<file path="src/rtl/wb_arbiter.sv">
// Write-back arbiter: merges single-cycle pipeline results with queued mult/div results
// into one registered register-file write per cycle, and flags pending writes for decode.
module wb_arbiter #(
    parameter int DEPTH  = 4,
    parameter int DATA_W = 32,
    parameter int ADDR_W = 5
) (
    input  logic                    clockIn,
    input  logic                    reset,
    input  logic                    pipeWrite,
    input  logic [ADDR_W-1:0]       pipeAdd,
    input  logic [DATA_W-1:0]       pipeData,
    input  logic                    mdValid,
    input  logic [ADDR_W-1:0]       mdAdd,
    input  logic [DATA_W-1:0]       mdData,
    output logic                    mdReady,
    output logic                    reWrite,
    output logic [ADDR_W-1:0]       reInAdd,
    output logic [DATA_W-1:0]       reInData,
    input  logic [ADDR_W-1:0]       chkAdd1,
    input  logic [ADDR_W-1:0]       chkAdd2,
    output logic                    pendHit1,
    output logic                    pendHit2,
    output logic [$clog2(DEPTH):0]  fifoCount
);

    localparam int PTR_W = $clog2(DEPTH);
    localparam logic [PTR_W:0] FULL_COUNT = (PTR_W + 1)'(DEPTH);

    logic [DEPTH-1:0]  liveQ;
    logic [ADDR_W-1:0] addQ  [DEPTH];
    logic [DATA_W-1:0] dataQ [DEPTH];
    logic [PTR_W-1:0]  rdPtr;
    logic [PTR_W-1:0]  wrPtr;
    logic [PTR_W:0]    count;

    logic pipeIssue;
    logic push;
    logic pop;

    assign fifoCount = count;
    assign mdReady   = (count < FULL_COUNT);
    assign pipeIssue = pipeWrite && (pipeAdd != '0);
    assign pop       = !pipeIssue && (count != '0);
    assign push      = mdValid && mdReady && (mdAdd != '0);

    always_ff @(posedge clockIn or negedge reset) begin
        if (!reset) begin
            liveQ <= '0;
            rdPtr <= '0;
            wrPtr <= '0;
            count <= '0;
        end else begin
            // Later assignments win: squash, then pop-clear, then push (which re-checks the squash).
            if (pipeIssue) begin
                for (int unsigned i = 0; i < DEPTH; i++) begin
                    if (addQ[PTR_W'(i)] == pipeAdd) begin
                        liveQ[PTR_W'(i)] <= 1'b0;
                    end
                end
            end
            if (pop) begin
                liveQ[rdPtr] <= 1'b0;
                rdPtr        <= rdPtr + 1'b1;
            end
            if (push) begin
                liveQ[wrPtr] <= !(pipeIssue && (mdAdd == pipeAdd));
                wrPtr        <= wrPtr + 1'b1;
            end
            if (push && !pop) begin
                count <= count + 1'b1;
            end else if (pop && !push) begin
                count <= count - 1'b1;
            end
        end
    end

    always_ff @(posedge clockIn) begin
        if (push) begin
            addQ[wrPtr]  <= mdAdd;
            dataQ[wrPtr] <= mdData;
        end
    end

    always_ff @(posedge clockIn or negedge reset) begin
        if (!reset) begin
            reWrite  <= 1'b0;
            reInAdd  <= '0;
            reInData <= '0;
        end else if (pipeIssue) begin
            reWrite  <= 1'b1;
            reInAdd  <= pipeAdd;
            reInData <= pipeData;
        end else if (pop) begin
            reWrite  <= liveQ[rdPtr];
            reInAdd  <= addQ[rdPtr];
            reInData <= dataQ[rdPtr];
        end else begin
            reWrite  <= 1'b0;
        end
    end

    logic qHit1;
    logic qHit2;

    always_comb begin
        qHit1 = 1'b0;
        qHit2 = 1'b0;
        for (int unsigned i = 0; i < DEPTH; i++) begin
            if (liveQ[PTR_W'(i)] && (addQ[PTR_W'(i)] == chkAdd1)) qHit1 = 1'b1;
            if (liveQ[PTR_W'(i)] && (addQ[PTR_W'(i)] == chkAdd2)) qHit2 = 1'b1;
        end
    end

    assign pendHit1 = (chkAdd1 != '0) && (qHit1 || (reWrite && (reInAdd == chkAdd1)));
    assign pendHit2 = (chkAdd2 != '0) && (qHit2 || (reWrite && (reInAdd == chkAdd2)));

endmodule

</file>
<file path="config.mk">
export PLATFORM = asap7
export DESIGN_NAME = wb_arbiter
export DESIGN_NICKNAME = d
export VERILOG_FILES = /design/src/rtl/wb_arbiter.sv
export SDC_FILE = /design/constraint.sdc
export NUM_CORES = 1
export LEC_CHECK = 0
export ABC_AREA = 1
export BUFFER_PORTS_ARGS = -buffer_cell BUFx2_ASAP7_75t_R
export CAP_MARGIN = 20
export CELL_PAD_IN_SITES_DETAIL_PLACEMENT = 1
export CELL_PAD_IN_SITES_GLOBAL_PLACEMENT = 1
export CORE_ASPECT_RATIO = 0.5
export CORE_MARGIN = 1
export CORE_UTILIZATION = 52
export CORNER = BC
export CTS_BUF_LIST = BUFx8_ASAP7_75t_R
export DETAILED_ROUTE_END_ITERATION = 10
export GPL_TIMING_DRIVEN = 0
export PLACE_DENSITY_LB_ADDON = 0.1
export SYNTH_ARGS = -nofsm -noshare
export SYNTH_HDL_FRONTEND = slang
export SYNTH_SLANG_ARGS = --single-unit
export TNS_END_PERCENT = 50
</file>
<file path="constraint.sdc">
# times in ps, capacitances in fF
create_clock -name clockIn -period 290 [get_ports clockIn]
set_input_delay 29 -clock clockIn [delete_from_list [all_inputs] [get_ports clockIn]]
set_output_delay 29 -clock clockIn [all_outputs]
set_load 3 [all_outputs]
</file>
# After elaboration in Yosys (flattened, before gate mapping)
# Memory sizes are Yosys's and may differ from the RTL's.
# Cells that the tools add are included.
# word_totals
regBits	49
elab_cells	101
n_memories	2
mem_bits_rw	148
inputBits	88
out_inout_bits	44
# op_classes
n_addsub	4
mux	32
bitwise	2
order_cmp	5
reduce_logical	34
eq_ne	15
# memory_table
memory	depth	width	read_ports	rd_ports_with_merged_regs	write_ports	line	text
dataQ	4	32	1	0	1	32	logic [DATA_W-1:0] dataQ [DEPTH];
addQ	4	5	5	0	1	31	logic [ADDR_W-1:0] addQ [DEPTH];
# op_table
cell	n
$eq 5x5->1	15
$mux 32	2
$logic_and 1x1->1	21
$reduce_bool 5->1	4
$mux 1	19
$mux 4	3
$mux 5	2
$lt 2x3->1 const B	2
$mux 3	2
$add 2x1->2 const B	2
$and 4x4->4	1
$bwmux 4	1
$demux 1 s2	2
$ge 2x1->1 const B	2
$logic_not 1->1	4
$not 4->4	1
$reduce_bool 2->1	2
$add 3x1->3 const B	1
$lt 3x3->1 const B	1
$reduce_bool 3->1	1
$sub 3x1->3 const B	1
$bmux 1 s2	1
$logic_or 1x1->1	2

# Longest topological paths before layout
# Gate-level depths: netlist of the first run.
# logic_depth
ltp_word	9
mapped_depth	8
mapped_depth_nobuf	7

# Least setup slack after synthesis of the first run
# OpenSTA, ideal clock, no wires.
# synth_path
path_kind	reg2reg
from	reg count[2] (netlist: fifoCount[2])
to	mem dataQ[1][17]
t_arrival_ps	194.2
required_ps	274.9
setup_slack_ps	80.7
n_path_buf	2
synth_period_minus_slack_ps	209.3
setup_time_ps	15.1
path_stages_with_launch	7
cell_sequence	DFFASRHQNx1 > NAND2x1 > AOI21x1 > NAND2x1 > BUFx2 > BUFx2 > OA21x2
# synth_via
elab_chain_len	5
# synth_lines
element	line	text
start, declared	35	logic [PTR_W:0] count;
start signal, assigned	71	count <= count + 1'b1;
start signal, assigned	73	count <= count - 1'b1;
$lt 3x3->1	42	assign mdReady = (count < FULL_COUNT);
$logic_and 1x1->1 (2 in series)	45	assign push = mdValid && mdReady && (mdAdd != '0);
$mux 1	79	if (push) begin
$mux 1 (implied by the code)	81	dataQ[wrPtr] <= mdData;
end, declared	32	
# No other way between the ends.

==> results.sh, run 1 <==
export IMPL_status="finished, final reports clean"
export IMPL_multi_input_area_um2=76.50
export IMPL_synth_compound_area_share_pct=25.62
export IMPL_ys_top_cells_by_area="DFFHQNx1 29%, DFFASRHQNx1 12%, AO21x1 8.9%, AND3x1 6.6%, XOR2x2 5.7%"
export IMPL_synth_comb_area_leader="compound AO/OA/AOI/OAI gates"
export IMPL_hp_class="input port to flip-flop"
export IMPL_setup_violations_final=0
export IMPL_ant_nets=0
export IMPL_grt_max_degree=50
export IMPL_worstSetupPathType="flip-flop to primary output"
export IMPL_die_area_um2=366.4
export IMPL_ys_flop_type="DFFHQNx1"
export IMPL_cpMaxStageDelayCell="DFFHQNx1"
export IMPL_end_kind="primary output"
export IMPL_cts_sinks=197
export IMPL_synth_area_leader_cell="DFFHQNx1"
export IMPL_crit_fanout=5
export IMPL_reg2reg_depth=7
export IMPL_cp_num_buf_inv=1
export IMPL_yosys_cell_types_count=29
export IMPL_num_vias=11546
export IMPL_hold_path_startpoint="pipeData[5]"
export IMPL_syn_cell_area_um2=150.9
export IMPL_fp_dieW_um=26.09
export IMPL_postCtsSetupBuffers=0
export IMPL_p_switching_mw=2.226
export IMPL_post_route_period_util_pct=84.35
export IMPL_port_buffers=116
export IMPL_synth_xor_area_share_pct=8.399
export IMPL_power_leakage_nw=101.6
export IMPL_finalMaxSlewViolations=0
export IMPL_fmax_ghz=4.088
export IMPL_path_cells="XNOR2x2 -> NOR2x1 -> AND4x1 -> NOR2x1 -> AOI21x1 -> BUFx2"
export IMPL_slew_limit_headroom_pct=37.94
export IMPL_io_pins=132
export IMPL_synth_warnings=1
export IMPL_p_per_area_nw_per_um2=33980
export IMPL_synth_cells=1129
export IMPL_ys_seq_area_share_pct=40.92
export IMPL_synth_most_common_cell="AO21x1"
export IMPL_cts_tree="built"
export IMPL_p_int_mw=3.662
export IMPL_grt_pass1_wl_um=5950
export IMPL_critPathRequiredTime_ps=261
export IMPL_vdd_ir_drop_max_uv=8249
export IMPL_insertedDiodeCount=0
export IMPL_seq_area_um2=61.73
export IMPL_synth_top_area_share_pct=28.61
export IMPL_post_cts_resized=0
export IMPL_crit_path_frequent_cell="NOR2x1"
export IMPL_initial_core_util_pct=52.84
export IMPL_numCtsBuffers=17
export IMPL_cts_root_buf="BUFx8"
export IMPL_synthAdderAreaFrac_pct=0.1353
export IMPL_hold_buffers=69
export IMPL_core_area_um2=285.5
export IMPL_clkPwrFrac_pct=11.7
export IMPL_skew_ps=3.944
export IMPL_cts_buffer_depth=2
export IMPL_die_h_um=14.04
export IMPL_utilization_pct=60.69
export IMPL_routedWlPerCell_um=2.657
export IMPL_reg2reg_from="fifoCount[2]"
export IMPL_drc=0
export IMPL_cts_max_level=4
export IMPL_drt_total_wl_um=3937
export IMPL_place_congestion=0.5788
export IMPL_ys_ff_latch=197
export IMPL_rsz0062_at_grt="false"
export IMPL_hold_depth=4
export IMPL_fin_hold_ws_ps=1.582
export IMPL_layout_min_cycle_time_ps=244.6
export IMPL_dp_hpwl_um=2877
export IMPL_critPathTopFamily="flip-flops"
export IMPL_syn2layout_area_growth_pct=14.84
export IMPL_drive_above_1_share_pct=33.50
export IMPL_critPathMaxStageDelay_ps=57
export IMPL_avgSynthCellArea_um2=0.1336
export IMPL_whs_endpoint="reInData[5]"
export IMPL_nets=1470
export IMPL_grt_pass1_vias=11069
export IMPL_cp_start_kind="flip-flop"
export IMPL_seqPwrFrac_pct=38.5
export IMPL_viasPerCell=7.791
export IMPL_worst_pin_slew_ps=198.6
export IMPL_swShare_pct=37.80
export IMPL_drt_pass1_iterations=4
export IMPL_synth_simple_area_share_pct=16.56
export IMPL_cap_violations=0
export IMPL_insertion_delay_ps=51
export IMPL_r2r_slack_ps=48
export IMPL_cts_clk_slew_worst_paths_ps=16
export IMPL_fin_tns_setup_ps=0
export IMPL_timing_rr_end="dataQ[0][29]"
export IMPL_n_fill_cell=2121
export IMPL_arrival_ps=216
export IMPL_synthTopCellsByCount="154 x AO21x1, 148 x DFFHQNx1, 128 x INVx1"
export IMPL_rows=44
export IMPL_hold_viol=0
export IMPL_comb_power_share_pct=49.8
export IMPL_grt_overflow=0
export IMPL_grt_usage_pct=13.20
export IMPL_drt_iter0_markers=206
export IMPL_synthArstFlopShare_pct=24.87
[routing by layer]
layer | share of wire, % | global-route usage, % | routed length (um)
M6 | 0 | 0 | 0
M3 | 49 | 27.59 | 1936
M2 | 39 | 30.27 | 1519
M5 | 3.3 | 3.322 | 130
M4 | 8.9 | 2.820 | 349
M7 | 0 | 0 | 0
[power by group through the flow]
stage          sequential, mW  clock, mW  combinational, mW
3_3_place_gp             2.29          0               2.84
4_1_cts                  2.27      0.692               2.92
3_5_place_dp             2.30          0               2.89
6_report                 2.27      0.688               2.93
5_1_grt                  2.30      0.718               3.05
2_1_floorplan            2.25          0               2.43
[state kept, by name, summed over array words and instances, names as in the netlist]
signal,cells
dataQ,128
reInAdd,5
rdPtr,2
reInData,32
addQ,20
liveQ,4
fifoCount,3
reWrite,1
wrPtr,2
[worst min-delay path, cell delays in order]
cell     delay [ps]
BUFx2            10
BUFx2            13
OAI21x1           8
OAI22x1           6
[kinds of logic (layout without fill, tap and decap cells)]
kind of cell	after synthesis	after routing
compound gates	361	361
xor+xnor	79	79
fa+ha+maj	1	1
buf+inv	218	435
flops	197	197
other cells	1	49
simple gates	272	272
[worst max path at each step]
stage	start	endpoint	cells past startpoint
after global routing	addQ[0][0]	pendHit1	6
after detailed placement	fifoCount[2]	dataQ[1][21]	6
after CTS	addQ[0][0]	pendHit1	6
after global placement	fifoCount[2]	dataQ[1][4]	6
after floorplan	fifoCount[2]	dataQ[1][17]	6
final	addQ[0][0]	pendHit1	6
[cell usage in the layout, fill, tap and decap left out, types with 2 or more instances in the layout]
cell type,instances
BUFx2,259
AO21x1,154
DFFHQNx1,148
INVx1,136
AND3x1,114
NAND2x1,92
OA21x2,76
XOR2x2,54
DFFASRHQNx1,49
TIEHIx1,49
OAI21x1,48
AOI22x1,37
NOR2x1,32
OAI22x1,32
XNOR2x2,25
BUFx8,21
NAND3x1,12
AND2x2,12
AOI21x1,11
BUFx3,10
AND4x1,5
BUFx4f,3
NOR3x1,2
AOI211x1,2
OR4x1,2
INVx3,2
BUFx6f,2
[final cells by class]
class | count | share of cell area (%)
Multi-Input combinational cell | 713 | 44.16
Clock buffer | 21 | 2.121
Tap cell | 88 | 1.481
Timing Repair Buffer | 185 | 7.784
Tie cell | 49 | 1.237
Buffer | 89 | 3.989
Clock inverter | 11 | 0.3282
Sequential cell | 197 | 35.63
Inverter | 129 | 3.274
[through the flow]
| stage | power [mW] | cell area (um2) | instances | worst slack [ps] |
|---|---|---|---|---|
| 6_report | 5.888 | 173.3 | 1482 | 45.38 |
| 5_1_grt | 6.062 | 173.3 | 1482 | 39.68 |
| 4_1_cts | 5.880 | 173.3 | 1482 | 45.95 |
| 3_5_place_dp | 5.188 | 164.0 | 1381 | 51.05 |
| 3_3_place_gp | 5.134 | 164.0 | 1381 | 53.94 |
| 2_1_floorplan | 4.681 | 153.0 | 1177 | 80.70 |
Note: power is estimated with default switching activity, not from simulation.
==> inputs of run 2 (changes only) <==
ABC_AREA = 0   (was 1)
CORE_UTILIZATION = 44   (was 52)
clock period = 220 ps   (was 290 ps; I/O delays follow)
==> run 2 against run 1 <==
Against the previous run: the flow now finishes with violations (negative setup slack); synthesized cell count is 0.89% higher; sequential share of layout area decreased by 1.5 points; routed wire length is 5.3% higher; power rose by 46%; critical path depth grew 1; register-to-register slack lost 66 ps; final area increased by 4.4%; non-clock buffer count increased by 107; combinational power up 55%; first-iteration DRC count is 7.8% lower; synthesized area down 0.59%; final cell count up 9.2%; critical path type unchanged; critical endpoint is now pendHit2.
==> results.sh, run 2 <==
export IMPL_synth_area_leader_cell="DFFHQNx1"
export IMPL_grt_overflow=0
export IMPL_synth_warnings=1
export IMPL_fmax_ghz=4.078
export IMPL_ys_seq_area_share_pct=41.16
export IMPL_synth_most_common_cell="AO21x1"
export IMPL_drc=0
export IMPL_insertedDiodeCount=0
export IMPL_setup_violations_final=3
export IMPL_finalMaxSlewViolations=0
export IMPL_drt_pass1_iterations=6
export IMPL_power_leakage_nw=108.7
export IMPL_cts_clk_slew_worst_paths_ps=15
export IMPL_skew_ps=4.346
export IMPL_synthArstFlopShare_pct=24.87
export IMPL_synthTopCellsByCount="166 x AO21x1, 149 x NOR2x1, 148 x DFFHQNx1"
export IMPL_fin_tns_setup_ps=-68.24
export IMPL_cap_violations=0
export IMPL_violations="negative setup slack"
export IMPL_dpl_cell_area_um2=164.1
export IMPL_drt_total_wl_um=4147
export IMPL_synth_top_area_share_pct=28.78
export IMPL_yosys_cell_types_count=38
export IMPL_hp_class="input port to flip-flop"
export IMPL_largest_reg_flops=128
export IMPL_crit_fanout=3
export IMPL_dp_hpwl_um=2897
export IMPL_fp_dieW_um=28.11
export IMPL_io_pins=132
export IMPL_cp_start_kind="flip-flop"
export IMPL_post_route_period_util_pct=111.5
export IMPL_worst_slack_ps=-25.23
export IMPL_grt_max_degree=50
export IMPL_die_h_um=15.06
export IMPL_utilization_pct=53.52
export IMPL_end_kind="primary output"
export IMPL_ys_ff_latch=197
export IMPL_cts_sinks=197
export IMPL_layout_commonest_cell="BUFx2"
export IMPL_die_area_um2=423.2
export IMPL_slew_limit_headroom_pct=39.78
export IMPL_routedWlPerCell_um=2.561
export IMPL_vdd_ir_drop_max_uv=10760
export IMPL_grt_pass1_wl_um=6189
export IMPL_critPathRequiredTime_ps=198
export IMPL_design_area_um2=180.9
export IMPL_syn_cell_area_um2=150.0
export IMPL_cts_buffer_depth=2
export IMPL_drive_above_1_share_pct=42.39
export IMPL_synth_cells=1139
export IMPL_dr_wl_m4_um=308
export IMPL_rows=48
export IMPL_num_vias=11752
export IMPL_grt_pass1_vias=11354
export IMPL_final_cell_mix="322 x BUFx2, 166 x AO21x1, 149 x NOR2x1"
export IMPL_place_congestion=0.5633
export IMPL_wl_m3_um=2020
export IMPL_ant_nets=0
export IMPL_initial_core_util_pct=44.37
export IMPL_dp_cells=1424
export IMPL_grt_usage_pct=11.83
export IMPL_numCtsBuffers=17
export IMPL_port_buffers=116
export IMPL_rsz0062_at_grt="true"
export IMPL_finalPower_mw=8.588
export IMPL_worst_pin_slew_ps=192.7
export IMPL_top_regs="dataQ x128, reInData x32, addQ x20"
export IMPL_fin_cells=1619
export IMPL_layout_min_cycle_time_ps=245.2
export IMPL_regMostFlops="dataQ"
export IMPL_top_layer_used="M5"
export IMPL_syn2layout_area_growth_pct=20.62
export IMPL_insertion_delay_ps=52
export IMPL_cts_max_level=4
export IMPL_nets=1574
export IMPL_arrival_ps=223
export IMPL_core_area_um2=338.0
export IMPL_cts_root_buf="BUFx8"
export IMPL_viasPerCell=7.259
export IMPL_drt_iter0_markers=190
export IMPL_avgSynthCellArea_um2=0.1317
export IMPL_hold_viol=0
export IMPL_status="complete, but fails checks"
export IMPL_cts_tree="built"
export IMPL_drt_m2_wl_um=1719
export IMPL_ys_flop_type="DFFHQNx1"
export IMPL_worstSetupPathType="flip-flop to primary output"
export IMPL_ys_top_cells_by_area="DFFHQNx1 29%, DFFASRHQNx1 12%, AO21x1 9.7%, OA211x2 8.7%, NOR2x1 8.7%"
export IMPL_p_per_area_nw_per_um2=47470
-- run 2: cell families (layout without fill, tap and decap cells) --
kind of cell / Yosys count / count (layout) / synth area share [%]
other: 1 / 49 / 0.02917
buffers and inverters: 228 / 539 / 10.24
XOR/XNOR: 70 / 70 / 7.496
AND/OR/NAND/NOR: 323 / 323 / 19.41
AO/OA/AOI/OAI: 319 / 319 / 21.53
adder cells (fa/ha/maj): 1 / 1 / 0.1361
flip-flops: 197 / 197 / 41.16
-- run 2: final cells by class --
class	count	area [um2]
Buffer	102	10.09
Clock buffer	19	3.324
Clock inverter	13	1.021
Fill cell	2454	157.1
Inverter	126	5.540
Multi-Input combinational cell	713	72.84
Sequential cell	197	61.82
Tap cell	121	3.528
Tie cell	49	2.143
Timing Repair Buffer	279	20.59
-- run 2: critical path, stage by stage (launching register included) --
cell	delay (ps)
DFFHQNx1	37
BUFx3	16
XNOR2x2	25
OR4x1	24
OR3x1	23
NAND3x1	15
OA21x2	19
BUFx6f	12
-- run 2: final timing paths --
| kind | cells past startpoint | to | start | slack [ps] |
|---|---|---|---|---|
| worst max-delay path | 7 | pendHit2 | addQ[0][1] | -25 |
| worst min-delay path | 3 | dataQ[1][8] | mdData[8] | 2 |
| worst max register to register | 9 | fifoCount[2] | fifoCount[2] | -18 |
| worst min register to register | 1 | fifoCount[0] | fifoCount[0] | 43 |
| max in group asynchronous | 1 | reInData[14] | reset | 173 |
| min in group asynchronous | 1 | reInAdd[3] | reset | 7 |
-- run 2: per-stage QoR --
step,hold WS (ps),setup slack [ps]
final,2.145,-25.23
after global routing,0.04704,-32.06
after CTS,0.1441,-26.62
after detailed placement,36.95,-18.98
after global placement,36.77,-17.02
after floorplan,5.097,-12.23
-- run 2: where the power goes --
part	total, mW	switching (mW)	leakage (nW)	internal (mW)
Clock	0.934	0.513	3.61	0.422
Sequential	3.12	0.526	28.8	2.59
Combinational	4.54	2.00	76.3	2.53
-- run 2: repair_timing --
action	4_1_cts	5_1_grt
endpoints found under the setup margin	3	4
pin swaps	9	0
hold buffers	149	3
setup buffers	10	1
endpoints found under the hold margin	185	3
gates resized for setup	18	1
-- run 2: per-layer routing --
metal,track usage [%],up-vias
M1,-,4406
M2,27.66,6619
M3,24.53,611
M4,2.932,116
M5,2.167,0
M6,0,0
M7,0,-
==> inputs of run 3 (changes only) <==
CORE_UTILIZATION = 43   (was 44)
CTS_BUF_LIST = not set   (was BUFx8_ASAP7_75t_R)
==> run 3 against run 2 <==
Against the previous run: clock skew is 0.49 ps higher; routed wire length is 4.4% higher; first-iteration DRC count is 4.7% higher; the flow still finishes with violations (negative setup slack); final area is 5.0% higher; critical path type unchanged.
==> results.sh, run 3 (synthesized netlist as in run 2, its figures left out) <==
export IMPL_cp_start_kind="flip-flop"
export IMPL_fp_dieW_um=28.41
export IMPL_cap_violations=0
export IMPL_hp_class="input port to flip-flop"
export IMPL_setup_violations_final=3
export IMPL_post_route_period_util_pct=117.6
export IMPL_die_h_um=15.21
export IMPL_slew_limit_headroom_pct=37.39
export IMPL_top_regs="dataQ x128, reInData x32, addQ x20"
export IMPL_finalMaxSlewViolations=0
export IMPL_cts_max_level=4
export IMPL_cpMaxStageDelayCell="DFFHQNx1"
export IMPL_largest_reg_flops=128
export IMPL_dr_wl_m4_um=320
export IMPL_drc=0
export IMPL_drt_m2_wl_um=1760
export IMPL_io_pins=132
export IMPL_cts_buffer_depth=2
export IMPL_layout_commonest_cell="BUFx2"
export IMPL_worst_slack_ps=-38.69
export IMPL_design_area_um2=190.0
export IMPL_drt_pass1_iterations=3
export IMPL_drt_iter0_markers=199
export IMPL_rsz0062_at_grt="true"
export IMPL_grt_pass1_vias=11884
export IMPL_worstSetupPathType="flip-flop to primary output"
export IMPL_end_kind="primary output"
export IMPL_layout_min_cycle_time_ps=258.7
export IMPL_path_cells="BUFx3 -> XNOR2x2 -> OR4x1 -> OR3x1 -> NAND3x1 -> OA21x2 -> BUFx6f"
export IMPL_skew_ps=4.831
export IMPL_drive_above_1_share_pct=45.03
export IMPL_drt_total_wl_um=4329
export IMPL_regMostFlops="dataQ"
export IMPL_grt_overflow=0
export IMPL_hold_viol=0
export IMPL_rows=48
export IMPL_viasPerCell=7.273
export IMPL_num_vias=12284
export IMPL_die_area_um2=432.0
export IMPL_cts_sinks=197
export IMPL_p_per_area_nw_per_um2=48840
export IMPL_n_fill_cell=2513
export IMPL_vdd_ir_drop_max_uv=12720
export IMPL_grt_pass1_wl_um=6446
export IMPL_status="complete, but fails checks"
export IMPL_fin_tns_setup_ps=-74.07
export IMPL_routedWlPerCell_um=2.563
export IMPL_wl_m3_um=2124
export IMPL_power_leakage_nw=116.1
export IMPL_core_area_um2=341.5
export IMPL_violations="negative setup slack"
export IMPL_worst_pin_slew_ps=200.3
export IMPL_fmax_ghz=3.866
export IMPL_grt_max_degree=50
export IMPL_dp_hpwl_um=2924
export IMPL_syn2layout_area_growth_pct=26.70
export IMPL_nets=1644
export IMPL_initial_core_util_pct=43.91
export IMPL_critPathRequiredTime_ps=198
export IMPL_cts_tree="built"
export IMPL_grt_usage_pct=12.17
export IMPL_dpl_cell_area_um2=164.1
export IMPL_fin_cells=1689
export IMPL_fin_hold_ws_ps=0.6694
export IMPL_insertedDiodeCount=0
export IMPL_ant_nets=0
export IMPL_insertion_delay_ps=63
export IMPL_final_cell_mix="371 x BUFx2, 166 x AO21x1, 149 x NOR2x1"
export IMPL_arrival_ps=237
export IMPL_port_buffers=116
export IMPL_critPathMaxStageDelay_ps=36
export IMPL_place_congestion=0.5756
export IMPL_cts_root_buf="BUFx8"
export IMPL_cts_clk_slew_worst_paths_ps=13
export IMPL_dp_cells=1424
export IMPL_crit_fanout=3
export IMPL_numCtsBuffers=17
run 3: per-stage QoR:
stage / power [mW] / setup slack [ps] / utilization, %
floorplan: 6.816 / -12.23 / -
global placement: 7.464 / -18.15 / 48.06
detailed placement: 7.523 / -19.24 / 48.06
CTS: 9.142 / -38.70 / 54.97
global route: 9.553 / -44.40 / 55.64
finish: 9.279 / -38.69 / 55.64
run 3: report_power, final:
part	internal [mW]	switching, mW	total [mW]	leakage, nW
combinational	2.69	2.07	4.76	80.6
clock	0.788	0.610	1.40	6.67
sequential	2.60	0.522	3.12	28.8
run 3: area by class of cell:
cell class | count | area, um2 | area share, %
clock buffers | 20 | 5.788 | 3.046
inverters | 126 | 5.526 | 2.908
tie cells | 49 | 2.143 | 1.128
well taps | 121 | 3.528 | 1.857
repair buffers | 350 | 26.10 | 13.74
flip-flops and latches | 197 | 61.82 | 32.54
plain buffers | 101 | 10.50 | 5.525
clock inverters | 12 | 1.764 | 0.9285
multi-input cells | 713 | 72.84 | 38.34
run 3: per-layer routing:
metal	part of all wire (%)	track usage, %	vias to the layer above
M1	-	-	4546
M3	49	25.64	635
M6	0	0	0
M5	2.9	2.518	0
M4	7.4	3.189	133
M2	41	27.61	6970
M7	0	0	-
run 3: repair_timing:
item / 4_1_cts / 5_1_grt
setup buffers: 10 / 17
cloned: 0 / 2
hold endpoints to repair: 194 / 4
pin swaps: 7 / 7
gates resized for setup: 17 / 15
endpoints found under the setup margin: 3 / 16
hold buffers: 203 / 2
run 3: worst paths after layout:
check	slack, ps	depth (start not counted)	end	from
setup / recovery	-39	7	pendHit2	addQ[0][1]
hold / removal	0.7	4	dataQ[0][24]	mdData[24]
setup reg to reg	-2	9	fifoCount[2]	fifoCount[0]
hold reg to reg	46	2	dataQ[1][25]	dataQ[1][25]
max in group asynchronous	164	2	reInAdd[0]	reset
min in group asynchronous	4	2	reInData[16]	reset
run 3: critical path: cells and delay by family, from the launching register on:
kind / cells / cell delay [ps]
AO/OA/AOI/OAI: 1 / 19
XOR/XNOR: 1 / 25
buffers and inverters: 2 / 29
flip-flops: 1 / 36
AND/OR/NAND/NOR: 3 / 64
